===== src/rtl/jt1943_rom_pkg.sv =====
// Shared constants and line alignment helper
// for the jt1943 ROM request cache.
package jt1943_rom_pkg;

    localparam int LINE_W = 32;
    localparam int SLOTS  = 2;

    // Clear the sub-word bits so the address points at a 32-bit line
    function automatic logic [31:0] line_align(
        input logic [31:0] a,
        input int          dw
    );
        logic [31:0] r;
        r = a;
        if (dw == 8) begin
            r[1:0] = 2'b00;
        end else if (dw == 16) begin
            r[0] = 1'b0;
        end
        return r;
    endfunction

endpackage


===== src/rtl/jt1943_rom_req_sel.sv =====
// Sub-word mux: picks the DW-bit word out of a 32-bit line,
// optionally swapping on address bit 0.
module jt1943_rom_req_sel
    import jt1943_rom_pkg::*;
#(
    parameter int DW        = 8,
    parameter bit INVERT_A0 = 1'b0
) (
    input  logic [LINE_W-1:0] line,
    input  logic [1:0]        a_lo,
    output logic [DW-1:0]     dout
);

    logic unused_lo;
    assign unused_lo = &{1'b0, a_lo};

    generate
        if (DW == 8) begin : g_b8
            logic [1:0] sel;
            assign sel = a_lo ^ {1'b0, INVERT_A0};
            // Byte select within the line
            always_comb begin
                dout = line[7:0];
                unique case (sel)
                    2'd0: dout = line[7:0];
                    2'd1: dout = line[15:8];
                    2'd2: dout = line[23:16];
                    2'd3: dout = line[31:24];
                    default: dout = line[7:0];
                endcase
            end
        end else if (DW == 16) begin : g_b16
            logic sel;
            assign sel = a_lo[0] ^ INVERT_A0;
            // Half-word select within the line
            always_comb begin
                dout = sel ? line[31:16] : line[15:0];
            end
        end else begin : g_b32
            // Whole line is the word
            always_comb begin
                dout = line[DW-1:0];
            end
        end
    endgenerate

endmodule


===== src/rtl/jt1943_rom_req.sv =====
// Two-slot ROM line cache in front of the SDRAM arbiter.
// Optional JT1943_ROMRQ_STATS_EN adds simulation hit-rate counters.
module jt1943_rom_req
    import jt1943_rom_pkg::*;
#(
    parameter int AW        = 8,
    parameter int DW        = 8,
    parameter bit INVERT_A0 = 1'b0
) (
    input  logic              clk,
    input  logic              rst_n,
    input  logic              cen,
    input  logic [AW-1:0]     addr,
    input  logic              addr_ok,
    output logic [AW-1:0]     addr_req,
    input  logic [LINE_W-1:0] din,
    output logic [DW-1:0]     dout,
    output logic              req,
    input  logic              we
);

    logic [AW-1:0]     tag_q  [SLOTS];
    logic [AW-1:0]     tag_d  [SLOTS];
    logic [LINE_W-1:0] data_q [SLOTS];
    logic [LINE_W-1:0] data_d [SLOTS];
    logic [SLOTS-1:0]  valid_q, valid_d;
    logic              vic_q, vic_d;

    logic [31:0]       addr_ext;
    logic              hit0, hit1, hit;
    logic              tgt;
    logic [LINE_W-1:0] line;

    assign addr_ext = 32'(addr);
    assign addr_req = AW'(line_align(addr_ext, DW));

    assign hit0 = valid_q[0] & (tag_q[0] == addr_req);
    assign hit1 = valid_q[1] & (tag_q[1] == addr_req);
    assign hit  = hit0 | hit1;
    assign req  = addr_ok & ~hit;

    // Line driven to the mux: slot 0 wins if both hit
    always_comb begin
        line = '0;
        if (hit0) begin
            line = data_q[0];
        end else if (hit1) begin
            line = data_q[1];
        end
    end

    jt1943_rom_req_sel #(
        .DW        (DW),
        .INVERT_A0 (INVERT_A0)
    ) u_sel (
        .line (line),
        .a_lo (addr_ext[1:0]),
        .dout (dout)
    );

    // Fill: refresh the hitting slot, else replace the victim
    always_comb begin
        tag_d   = tag_q;
        data_d  = data_q;
        valid_d = valid_q;
        vic_d   = vic_q;
        tgt     = hit0 ? 1'b0 : (hit1 ? 1'b1 : vic_q);
        if (cen && we) begin
            tag_d[tgt]   = addr_req;
            data_d[tgt]  = din;
            valid_d[tgt] = 1'b1;
            if (!hit) begin
                vic_d = ~vic_q;
            end
        end
    end

    // Cache state registers
    always_ff @(posedge clk or negedge rst_n) begin
        if (!rst_n) begin
            for (int k = 0; k < SLOTS; k++) begin
                tag_q[k]  <= '0;
                data_q[k] <= '0;
            end
            valid_q <= '0;
            vic_q   <= 1'b0;
        end else begin
            tag_q   <= tag_d;
            data_q  <= data_d;
            valid_q <= valid_d;
            vic_q   <= vic_d;
        end
    end

`ifdef JT1943_ROMRQ_STATS_EN
    logic [31:0] lookups_q;
    logic [31:0] misses_q;
    logic [31:0] lookups_n;
    logic [31:0] misses_n;

    assign lookups_n = lookups_q + 32'd1;
    assign misses_n  = misses_q + {31'd0, req};

    // Lookup/miss counters with periodic hit-rate report
    always_ff @(posedge clk or negedge rst_n) begin
        if (!rst_n) begin
            lookups_q <= '0;
            misses_q  <= '0;
        end else if (cen) begin
            if (addr_ok) begin
                lookups_q <= lookups_n;
                if (lookups_n[15:0] == 16'd0) begin
                    $display("ROMRQ hit rate %d%%",
                        ((lookups_n - misses_n) * 32'd100)
                        / lookups_n);
                end
            end
            misses_q <= misses_n;
        end
    end
`endif

endmodule


===== config.mk =====
export PLATFORM = asap7
export DESIGN_NAME = jt1943_rom_req
export DESIGN_NICKNAME = d
export VERILOG_FILES = /design/src/rtl/jt1943_rom_pkg.sv /design/src/rtl/jt1943_rom_req_sel.sv /design/src/rtl/jt1943_rom_req.sv
export SDC_FILE = /design/constraint.sdc
export NUM_CORES = 1
export LEC_CHECK = 0
export BUFFER_PORTS_ARGS = -buffer_cell BUFx2_ASAP7_75t_R
export CAP_MARGIN = 20
export CELL_PAD_IN_SITES_DETAIL_PLACEMENT = 0
export CELL_PAD_IN_SITES_GLOBAL_PLACEMENT = 1
export CORE_UTILIZATION = 29
export CORNER = TC
export DETAILED_ROUTE_END_ITERATION = 8
export PLACE_DENSITY_LB_ADDON = 0.1
export SLEW_MARGIN = 0
export SYNTH_ARGS = -nofsm -noshare
export SYNTH_HDL_FRONTEND = slang
export SYNTH_SLANG_ARGS = --single-unit

===== constraint.sdc =====
# times in ps, capacitances in fF
create_clock -name clk -period 398 [get_ports clk]
set_input_delay 0 -clock clk [delete_from_list [all_inputs] [get_ports clk]]
set_output_delay 0 -clock clk [all_outputs]
set_load 2 [all_outputs]

==> qor.txt, run 1 <==
Most common cell in the netlist = INVx1
Sequential share of the synthesized area = 44.1%
Leak = 56.7 nW
Yosys warnings = 1
Fraction of layout instances using a drive strength above 1 = 44.1%
Synthesized area = 67.9 um^2
Worst skew pair latency = 64 ps
Placed cell count = 697
Startpoint Class = register
Synth async-reset ratio = 100%
Die W = 17.3 um
Min-delay worst type = in -> reg
DRT iter0 DRCs = 160
Placeable Area = 230 um^2
Worst r2r src = tag_q[7]
Setup violations, final = 0
Total power = 1.10 mW
Critical Path Source = tag_q[13]
#FFs+latches synth = 79
Final Skew = 4.62 ps
First-pass GRT wire length = 2770 um
ANT cells = 0
Final Non-Filler Cells = 788
Worst slew margin = 44.4%
Fin Hold WS = 3.02 ps
Post-Route Utilization = 35.8%
Num CTS Buffers = 9
Yosys top cell by area = DFFASRHQNx1
Die Area = 299 um^2
VDD IR max = 2.87 mV
Max-cap viol count = 0
IO buf count = 59
H-Tree Depth = 3
Syn avg cell area = 0.140 um^2
Netlist cell types = 42
Remaining global-route overflow = 0
Row cnt = 56
Final ANT Viol Nets = 0
Overall routed net length = 1830 um
R2R setup slack = 50 ps
Fmax = 2630 MHz
Maximum clock path buffer count = 2
CP Capture Point = dout[1]
# clock sinks = 79
Outcome = finished, final reports clean
Routed wl M3 = 879 um
# resized after CTS = 0
CP Data Required Time = 398 ps
Fin crit share = 95.6%
Area delta synth->final = 21.4%
Final nets = 718
Pwr Density = 13300 nW/um^2
Post-DR wirelength/cell = 2.32 um
Post-synth top area share = 44.1%
Initial Util = 29.5%
Worst Path Max Fanout = 38
Setup tns final = 0 ps
CTS tree = built
Main synth FF type = DFFASRHQNx1
Setup Crit Path Kind = reg -> out
Fill count = 1214
Total GRT Usage = 7.46%
Worst-margin pin slew = 178 ps
Clock root buffer = BUFx4
Post-synth top cells = INVx1 (80), DFFASRHQNx1 (79), AO21x1 (41)
Final Slew Violations = 0
M2 wire length = 817 um
R2R cell count = 6
Routed vias = 5226
Mean number of vias per cell = 6.63
Hold Startpoint = din[15]
Placer Congestion = 0.533
Data arrival time of the worst path = 380 ps
IO Pins = 62
Vias in the first global route = 5003
RSZ-0062 raised after global routing = no
CP Capture Type = output port
DRC violation count after routing = 0
M4 wire length = 94 um
CTS clk-pin slew, worst paths = 26 ps
Dpl hpwl = 1160 um
Post-layout minimum cycle time = 380 ps
Mapped Cells = 486
Fin. Hold Viols = 0
Largest net degree at the start of global routing = 64
DRT Pass-1 Iters = 4
FF-to-FF End = data_q[48]
Chip height = 17.3 um
Top cells by area, synth = DFFASRHQNx1 (44%), OA211x2 (6.9%), OA21x2 (6.0%)
## state kept, by name, summed over array words and instances (netlist names)
| name | flops |
|---|---|
| valid_q | 2 |
| vic_q | 1 |
| data_q | 64 |
| tag_q | 12 |
## cells in the final DEF, fill, tap and decap left out, types with 5 or more instances in the layout
cell type | Yosys | layout
BUFx6f | 7 | 5
OA21x2 | 40 | 40
TIEHIx1 | 1 | 79
AO221x1 | 6 | 6
OA211x2 | 40 | 40
AO21x1 | 41 | 41
OR2x2 | 5 | 5
AOI22x1 | 7 | 7
OR3x1 | 40 | 40
AND2x2 | 19 | 19
INVx1 | 80 | 80
BUFx3 | 5 | 5
NAND2x1 | 5 | 5
DFFASRHQNx1 | 79 | 79
BUFx2 | 32 | 139
NOR2x1 | 11 | 11
BUFx4 | 0 | 9
AO21x2 | 20 | 20
## metal layers
layer | vias to the layer above | global-route usage (%) | part of all wire, %
M1 | 1942 | - | -
M2 | 3041 | 18.7 | 45
M3 | 198 | 14.5 | 48
M4 | 45 | 1.65 | 5.1
M5 | 0 | 1.66 | 1.9
M6 | 0 | 0 | 0
M7 | - | 0 | 0
## metrics by stage
step / setup WS, ps / cell area [um^2]
4_1_cts: 15.6 / 82.2
3_3_place_gp: 63.2 / 75.2
2_1_floorplan: 107 / 71.3
5_1_grt: 4.47 / 82.4
6_report: 17.7 / 82.4
3_5_place_dp: 59.4 / 75.2
## worst min path at each step
stage | end | slack [ps] | cells past startpoint
final | data_q[47] | 3 | 4
after global placement | data_q[47] | 37 | 2
after global routing | data_q[57] | 0.004 | 4
after floorplan | data_q[0] | -21 | 0
after detailed placement | data_q[47] | 37 | 2
after CTS | tag_q[3] | 0.09 | 4
## cells by family after synthesis
kind of cell,after synthesis,share of synthesized area (%)
other,2,0.129
DFF,79,44.1
and+or+nand+nor,92,12.5
xor gates and xnor gates,8,1.93
buffers and inverters,129,12.2
AOI/OAI and AO/OA,176,29.1
## report_power, final
part	total, mW	internal [mW]	switching, mW
Combinational	0.469	0.240	0.229
Clock	0.149	0.0691	0.0804
Sequential	0.477	0.404	0.0731
Total	1.10	0.713	0.383
## repair_timing
item	4_1_cts	5_1_grt
hold buffers	74	3
setup buffers	0	0
endpoints found under the setup margin	0	0
endpoints found under the hold margin	154	3
## final cells by class
type | count | area, um^2 | area share (%)
flip-flops and latches | 79 | 29.9 | 36.3
multi-input cells | 276 | 29.5 | 35.8
repair buffers | 146 | 11.1 | 13.4
tie cells | 81 | 3.54 | 4.30
inverters | 80 | 3.50 | 4.25
well taps | 112 | 3.27 | 3.96
clock buffers | 14 | 1.55 | 1.88
## critical path, stage by stage (launching register included)
cell         delay, ps
DFFASRHQNx1         75
XOR2x2              40
AND4x1              39
AND3x4              62
OA21x2              39
AND4x1              31
BUFx2               24
No activity file was read; power rests on OpenSTA's default activity.
==> run 2, diff against run 1 <==
--- a/config.mk
+++ b/config.mk
@@ -9,7 +9,7 @@
 export CAP_MARGIN = 20
 export CELL_PAD_IN_SITES_DETAIL_PLACEMENT = 0
 export CELL_PAD_IN_SITES_GLOBAL_PLACEMENT = 1
-export CORE_UTILIZATION = 29
+export CORE_UTILIZATION = 47
 export CORNER = TC
 export DETAILED_ROUTE_END_ITERATION = 8
 export PLACE_DENSITY_LB_ADDON = 0.1
==> qor.txt, run 2 (synthesis gave the netlist of run 1 again) <==
Worst Path Max Fanout = 15
DRT iter0 DRCs = 219
Final nets = 720
DRT Pass-1 Iters = 4
Fin area = 82.4 um^2
RSZ-0062 raised after global routing = no
Setup violations, final = 0
M4 wire length = 165 um
Worst slew margin = 47.2%
Setup tns final = 0 ps
Data arrival time of the worst path = 375 ps
CP Capture Type = output port
Fraction of layout instances using a drive strength above 1 = 44.4%
CTS tree = built
VDD IR max = 2.59 mV
Outcome = finished, final reports clean
Largest net degree at the start of global routing = 51
Placeable Area = 142 um^2
Remaining global-route overflow = 0
Largest registers = data_q: 64 flops, tag_q: 12 flops, valid_q: 2 flops
Top Metal Used = M5
# clock sinks = 79
Pre-CTS setup slack = 65.7 ps
Max-cap viol count = 0
Pwr Density = 13300 nW/um^2
Post-DP Area = 75.0 um^2
Fmax = 2660 MHz
Routed wl M3 = 768 um
CTS clk-pin slew, worst paths = 24 ps
Total GRT Usage = 10.3%
Chip height = 14.0 um
Post-CTS Setup Repair Bufs = 0
Post-DR wirelength/cell = 2.08 um
IO buf count = 59
CP Data Required Time = 398 ps
Clock root buffer = BUFx4
Setup Crit Path Kind = reg -> out
Most frequent cells in the layout = BUFx2 (138), INVx1 (80), DFFASRHQNx1 (79), TIEHIx1 (79), AO21x1 (41)
Min-delay worst type = in -> reg
Final setup margin = 22.8 ps
Leak = 57.8 nW
Die Area = 196 um^2
Mean number of vias per cell = 6.84
Total power = 1.10 mW
Row cnt = 44
Routed vias = 5252
Post-layout minimum cycle time = 375 ps
Worst skew pair latency = 64 ps
ANT cells = 0
Final Slew Violations = 0
Largest Register = data_q
Final ANT Viol Nets = 0
Fin crit share = 94.3%
Fin. Hold Viols = 0
Overall routed net length = 1600 um
H-Tree Depth = 3
Most common cell after layout, fill and taps aside = BUFx2
Placer Congestion = 0.565
Initial Util = 47.6%
CP max stage delay = 74 ps
Area delta synth->final = 21.5%
Maximum clock path buffer count = 2
IO Pins = 62
Vias in the first global route = 4975
Num CTS Buffers = 9
M2 wire length = 624 um
Dpl hpwl = 1020 um
CP cell instances = XNOR2x1 -> OR4x1 -> OR3x2 -> AO221x1 -> AO32x1 -> BUFx2
Max reg flops = 64
Worst-margin pin slew = 169 ps
First-pass GRT wire length = 2540 um
Largest delay share family, worst path = simple AND/OR/NAND/NOR gates
Startpoint Class = register
Slowest-stage cell, CP = DFFASRHQNx1
DRC violation count after routing = 0
Die W = 14.0 um
Buf/Inv on CP = 1
Final Skew = 4.21 ps
[run 2: cell count changes in the layout (fill, tap and decap cells not counted)]
cell	previous run	this run
BUFx2	139	138
BUFx24	0	1
BUFx8	0	2
INVx3	0	2
BUFx10	2	1
AND3x2	0	1
[run 2: cell type report]
class,instances,area (um^2)
Clock buffer,14,1.62
Clock inverter,2,0.146
Fill cell,817,60.0
Inverter,80,3.50
Multi-Input combinational cell,277,29.6
Sequential cell,79,29.9
Tap cell,88,2.57
Tie cell,81,3.54
Timing Repair Buffer,147,11.5
[run 2: worst paths after layout]
path / startpoint / endpoint / slack (ps) / depth (start not counted)
max: tag_q[13] / dout[4] / 23 / 6
min: addr[2] / tag_q[2] / 3 / 4
max reg2reg: tag_q[7] / data_q[30] / 57 / 6
min reg2reg: valid_q[1] / valid_q[1] / 56 / 1
max in group asynchronous: rst_n / data_q[26] / 313 / 6
min in group asynchronous: rst_n / data_q[3] / 11 / 6
[run 2: repair_timing]
action	4_1_cts	5_1_grt
setup endpoints to repair	0	5
hold buffers	75	2
resized for setup	0	0
endpoints found under the hold margin	110	2
[run 2: through the flow]
step	instances	hold WS [ps]	util, %
global placement	673	44.6	52.3
finish	768	2.89	57.9
CTS	765	0.356	57.7
floorplan	565	-21.2	-
global route	768	0.355	57.9
detailed placement	674	34.3	52.6
[run 2: power by group]
| part | switching (mW) | total (mW) | internal, mW |
|---|---|---|---|
| Clock | 0.0805 | 0.155 | 0.0747 |
| Combinational | 0.226 | 0.468 | 0.242 |
| Sequential | 0.0723 | 0.476 | 0.404 |
[run 2: worst min-delay path, cell delays in order]
cell	delay, ps
BUFx2	15
BUFx2	24
OR3x1	28
OA21x2	16
[run 2: routing by layer]
| layer | vias to the layer above | global-route usage [%] |
|---|---|---|
| M6 | 0 | 0 |
| M3 | 364 | 20.4 |
| M7 | - | 0 |
| M4 | 47 | 2.34 |
| M5 | 0 | 2.95 |
| M1 | 1950 | - |
| M2 | 2891 | 24.6 |
==> run 3, diff against run 2 <==
--- a/config.mk
+++ b/config.mk
@@ -5,11 +5,12 @@
 export SDC_FILE = /design/constraint.sdc
 export NUM_CORES = 1
 export LEC_CHECK = 0
+export ABC_AREA = 1
 export BUFFER_PORTS_ARGS = -buffer_cell BUFx2_ASAP7_75t_R
 export CAP_MARGIN = 20
 export CELL_PAD_IN_SITES_DETAIL_PLACEMENT = 0
 export CELL_PAD_IN_SITES_GLOBAL_PLACEMENT = 1
-export CORE_UTILIZATION = 47
+export CORE_UTILIZATION = 49
 export CORNER = TC
 export DETAILED_ROUTE_END_ITERATION = 8
 export PLACE_DENSITY_LB_ADDON = 0.1
==> qor.txt, run 3 <==
Row cnt = 48
Fin area = 104 um^2
Critical Path Source = tag_q[11]
Dpl hpwl = 1140 um
Area delta synth->final = 23.5%
Maximum clock path buffer count = 2
Total GRT Usage = 9.86%
Post-CTS Setup Repair Bufs = 0
Top cells by area, synth = DFFASRHQNx1 (35%), NAND2x1 (11%), NAND2x2 (11%)
Fmax = 2640 MHz
CP Data Required Time = 398 ps
Post-layout minimum cycle time = 379 ps
IO Pins = 62
VDD IR max = 3.88 mV
Netlist cell types = 31
CP max stage delay = 68 ps
CTS tree = built
CP Capture Point = dout[4]
Slowest-stage cell, CP = DFFASRHQNx1
Combinational power share = 52.0%
Synth async-reset ratio = 100%
Outcome = finished, final reports clean
Post-synth top area share = 35.5%
Remaining global-route overflow = 0
Pwr Density = 12700 nW/um^2
Main synth FF type = DFFASRHQNx1
Worst skew pair latency = 64 ps
Worst r2r src = tag_q[11]
Sw power = 0.570 mW
Largest Register = data_q
Die Area = 229 um^2
Initial Util = 49.8%
Final Skew = 4.18 ps
FF-to-FF End = data_q[47]
Syn avg cell area = 0.142 um^2
# resized after CTS = 0
Most common cell after layout, fill and taps aside = BUFx2
Setup violations, final = 0
Sequential share of the synthesized area = 35.5%
Vias in the first global route = 5809
Max reg flops = 64
Seq pwr share = 34.1%
Largest net degree at the start of global routing = 42
Mapped Cells = 594
Internal = 0.757 mW
R2R cell count = 10
Post-DR wirelength/cell = 1.83 um
Post-synth top cells = NAND2x1 (110), INVx1 (84), DFFASRHQNx1 (79)
Most frequent cells in the layout = BUFx2 (205), NAND2x1 (110), INVx1 (83)
Data arrival time of the worst path = 379 ps
Startpoint Class = register
Placeable Area = 169 um^2
First-pass GRT wire length = 2840 um
# clock sinks = 79
Final nets = 905
Setup Crit Path Kind = reg -> out
Fin. Hold Viols = 0
Setup tns final = 0 ps
DRT Pass-1 Iters = 4
Most common cell in the netlist = NAND2x1
Max-cap viol count = 0
Die W = 15.1 um
Final Slew Violations = 0
Largest registers = data_q: 64 flops, tag_q: 12 flops, valid_q: 2 flops
Post-DP Area = 91.6 um^2
Overall routed net length = 1760 um
RSZ-0062 raised after global routing = no
Worst slew margin = 28.5%
CTS clk-pin slew, worst paths = 25 ps
Fraction of layout instances using a drive strength above 1 = 38.8%
Routed vias = 5820
ANT cells = 0
Yosys top cell by area = DFFASRHQNx1
Synthesized area = 84.4 um^2
Num CTS Buffers = 9
#FFs+latches synth = 79
Final ANT Viol Nets = 0
H-Tree Depth = 3
DRT iter0 DRCs = 106
DRC violation count after routing = 0
Min-delay worst type = in -> async
Mean number of vias per cell = 6.06
IO buf count = 59
Yosys warnings = 1
Leak = 70.4 nW
Placer Congestion = 0.555
Clock network power share = 13.9%
Fin crit share = 95.1%
CP cell instances = INVx1 -> NAND2x1 -> NAND3x1 -> INVx1 -> NAND2x2 -> BUFx3 -> OAI21x1 -> OAI21x1 -> NOR2x1 -> BUFx2
Chip height = 15.1 um
CP Capture Type = output port
R2R setup slack = 55 ps
Sw frac = 43.0%
Worst-margin pin slew = 229 ps
Clock root buffer = BUFx4
Worst Path Max Fanout = 12
run 3: cell count changes after synthesis, moves of 11 or more:
cell and change:
OA21x2 -32, NAND2x2 +63, AND3x1 +11, NAND3x1 +29
NOR2x1 +29, OAI21x1 +54, AO21x1 -37, AND2x2 -16
NAND2x1 +105, OR3x1 -36, OA211x2 -40, AO21x2 -20
run 3: final cells by class:
class	count	area (um^2)
Clock buffer	16	2.16
Fill cell	922	65.1
Inverter	86	3.81
Multi-Input combinational cell	382	45.4
Sequential cell	79	29.9
Tap cell	96	2.80
Tie cell	81	3.54
Timing Repair Buffer	221	16.7
run 3: power by group through the flow:
| stage | Clock [mW] | Combinational [mW] | Sequential [mW] |
|---|---|---|---|
| after global placement | 0 | 0.657 | 0.459 |
| after global routing | 0.193 | 0.725 | 0.459 |
| after floorplan | 0 | 0.614 | 0.453 |
| after detailed placement | 0 | 0.663 | 0.461 |
| after CTS | 0.186 | 0.693 | 0.453 |
| final | 0.184 | 0.690 | 0.452 |
run 3: routing by layer:
metal  GRT usage, %  wire [um]  vias up
M6                0          0        0
M5             2.92         51        0
M4             1.75        139       44
M1                -          -     2236
M3             21.1        906      261
M2             22.0        665     3279
M7                0          0        -
run 3: what timing repair did:
| item | in CTS | in global routing |
|---|---|---|
| hold buffers | 145 | 0 |
| setup endpoints to repair | 0 | 0 |
| endpoints found under the hold margin | 120 | 0 |
run 3: critical path: cells and delay by family (launching register included):
family / cells / cell delay, ps
buf+inv: 4 / 114
compound gates: 2 / 33
simple gates: 4 / 95
flops: 1 / 68
run 3: cell families after synthesis:
family | count (synthesis) | synth area share [%]
compound gates | 89 | 12.4
simple gates | 276 | 38.0
other cells | 2 | 0.104
xor+xnor | 17 | 3.37
buf+inv | 131 | 10.7
flops | 79 | 35.5
run 3: through the flow:
step | total power [mW] | cells | hold slack [ps] | util [%] | worst slack, ps
final | 1.33 | 961 | 2.56 | 61.6 | 19.4
after global routing | 1.38 | 961 | 1.57 | 61.6 | 0.409
after CTS | 1.33 | 961 | 1.19 | 61.6 | 17.6
after global placement | 1.12 | 800 | 28.1 | 54.1 | 82.1
after detailed placement | 1.12 | 800 | 28.1 | 54.1 | 76.4
after floorplan | 1.07 | 673 | -21.2 | - | 125
run 3: how the worst min path moves through the flow:
| stage | cells after the start | slack (ps) | endpoint | from |
|---|---|---|---|---|
| detailed placement | 3 | 28 | data_q[37] | din[5] |
| global route | 5 | 2 | data_q[6] | rst_n |
| floorplan | 0 | -21 | data_q[0] | rst_n |
| finish | 5 | 3 | data_q[6] | rst_n |
| global placement | 3 | 28 | data_q[36] | din[4] |
| CTS | 5 | 1 | data_q[6] | rst_n |
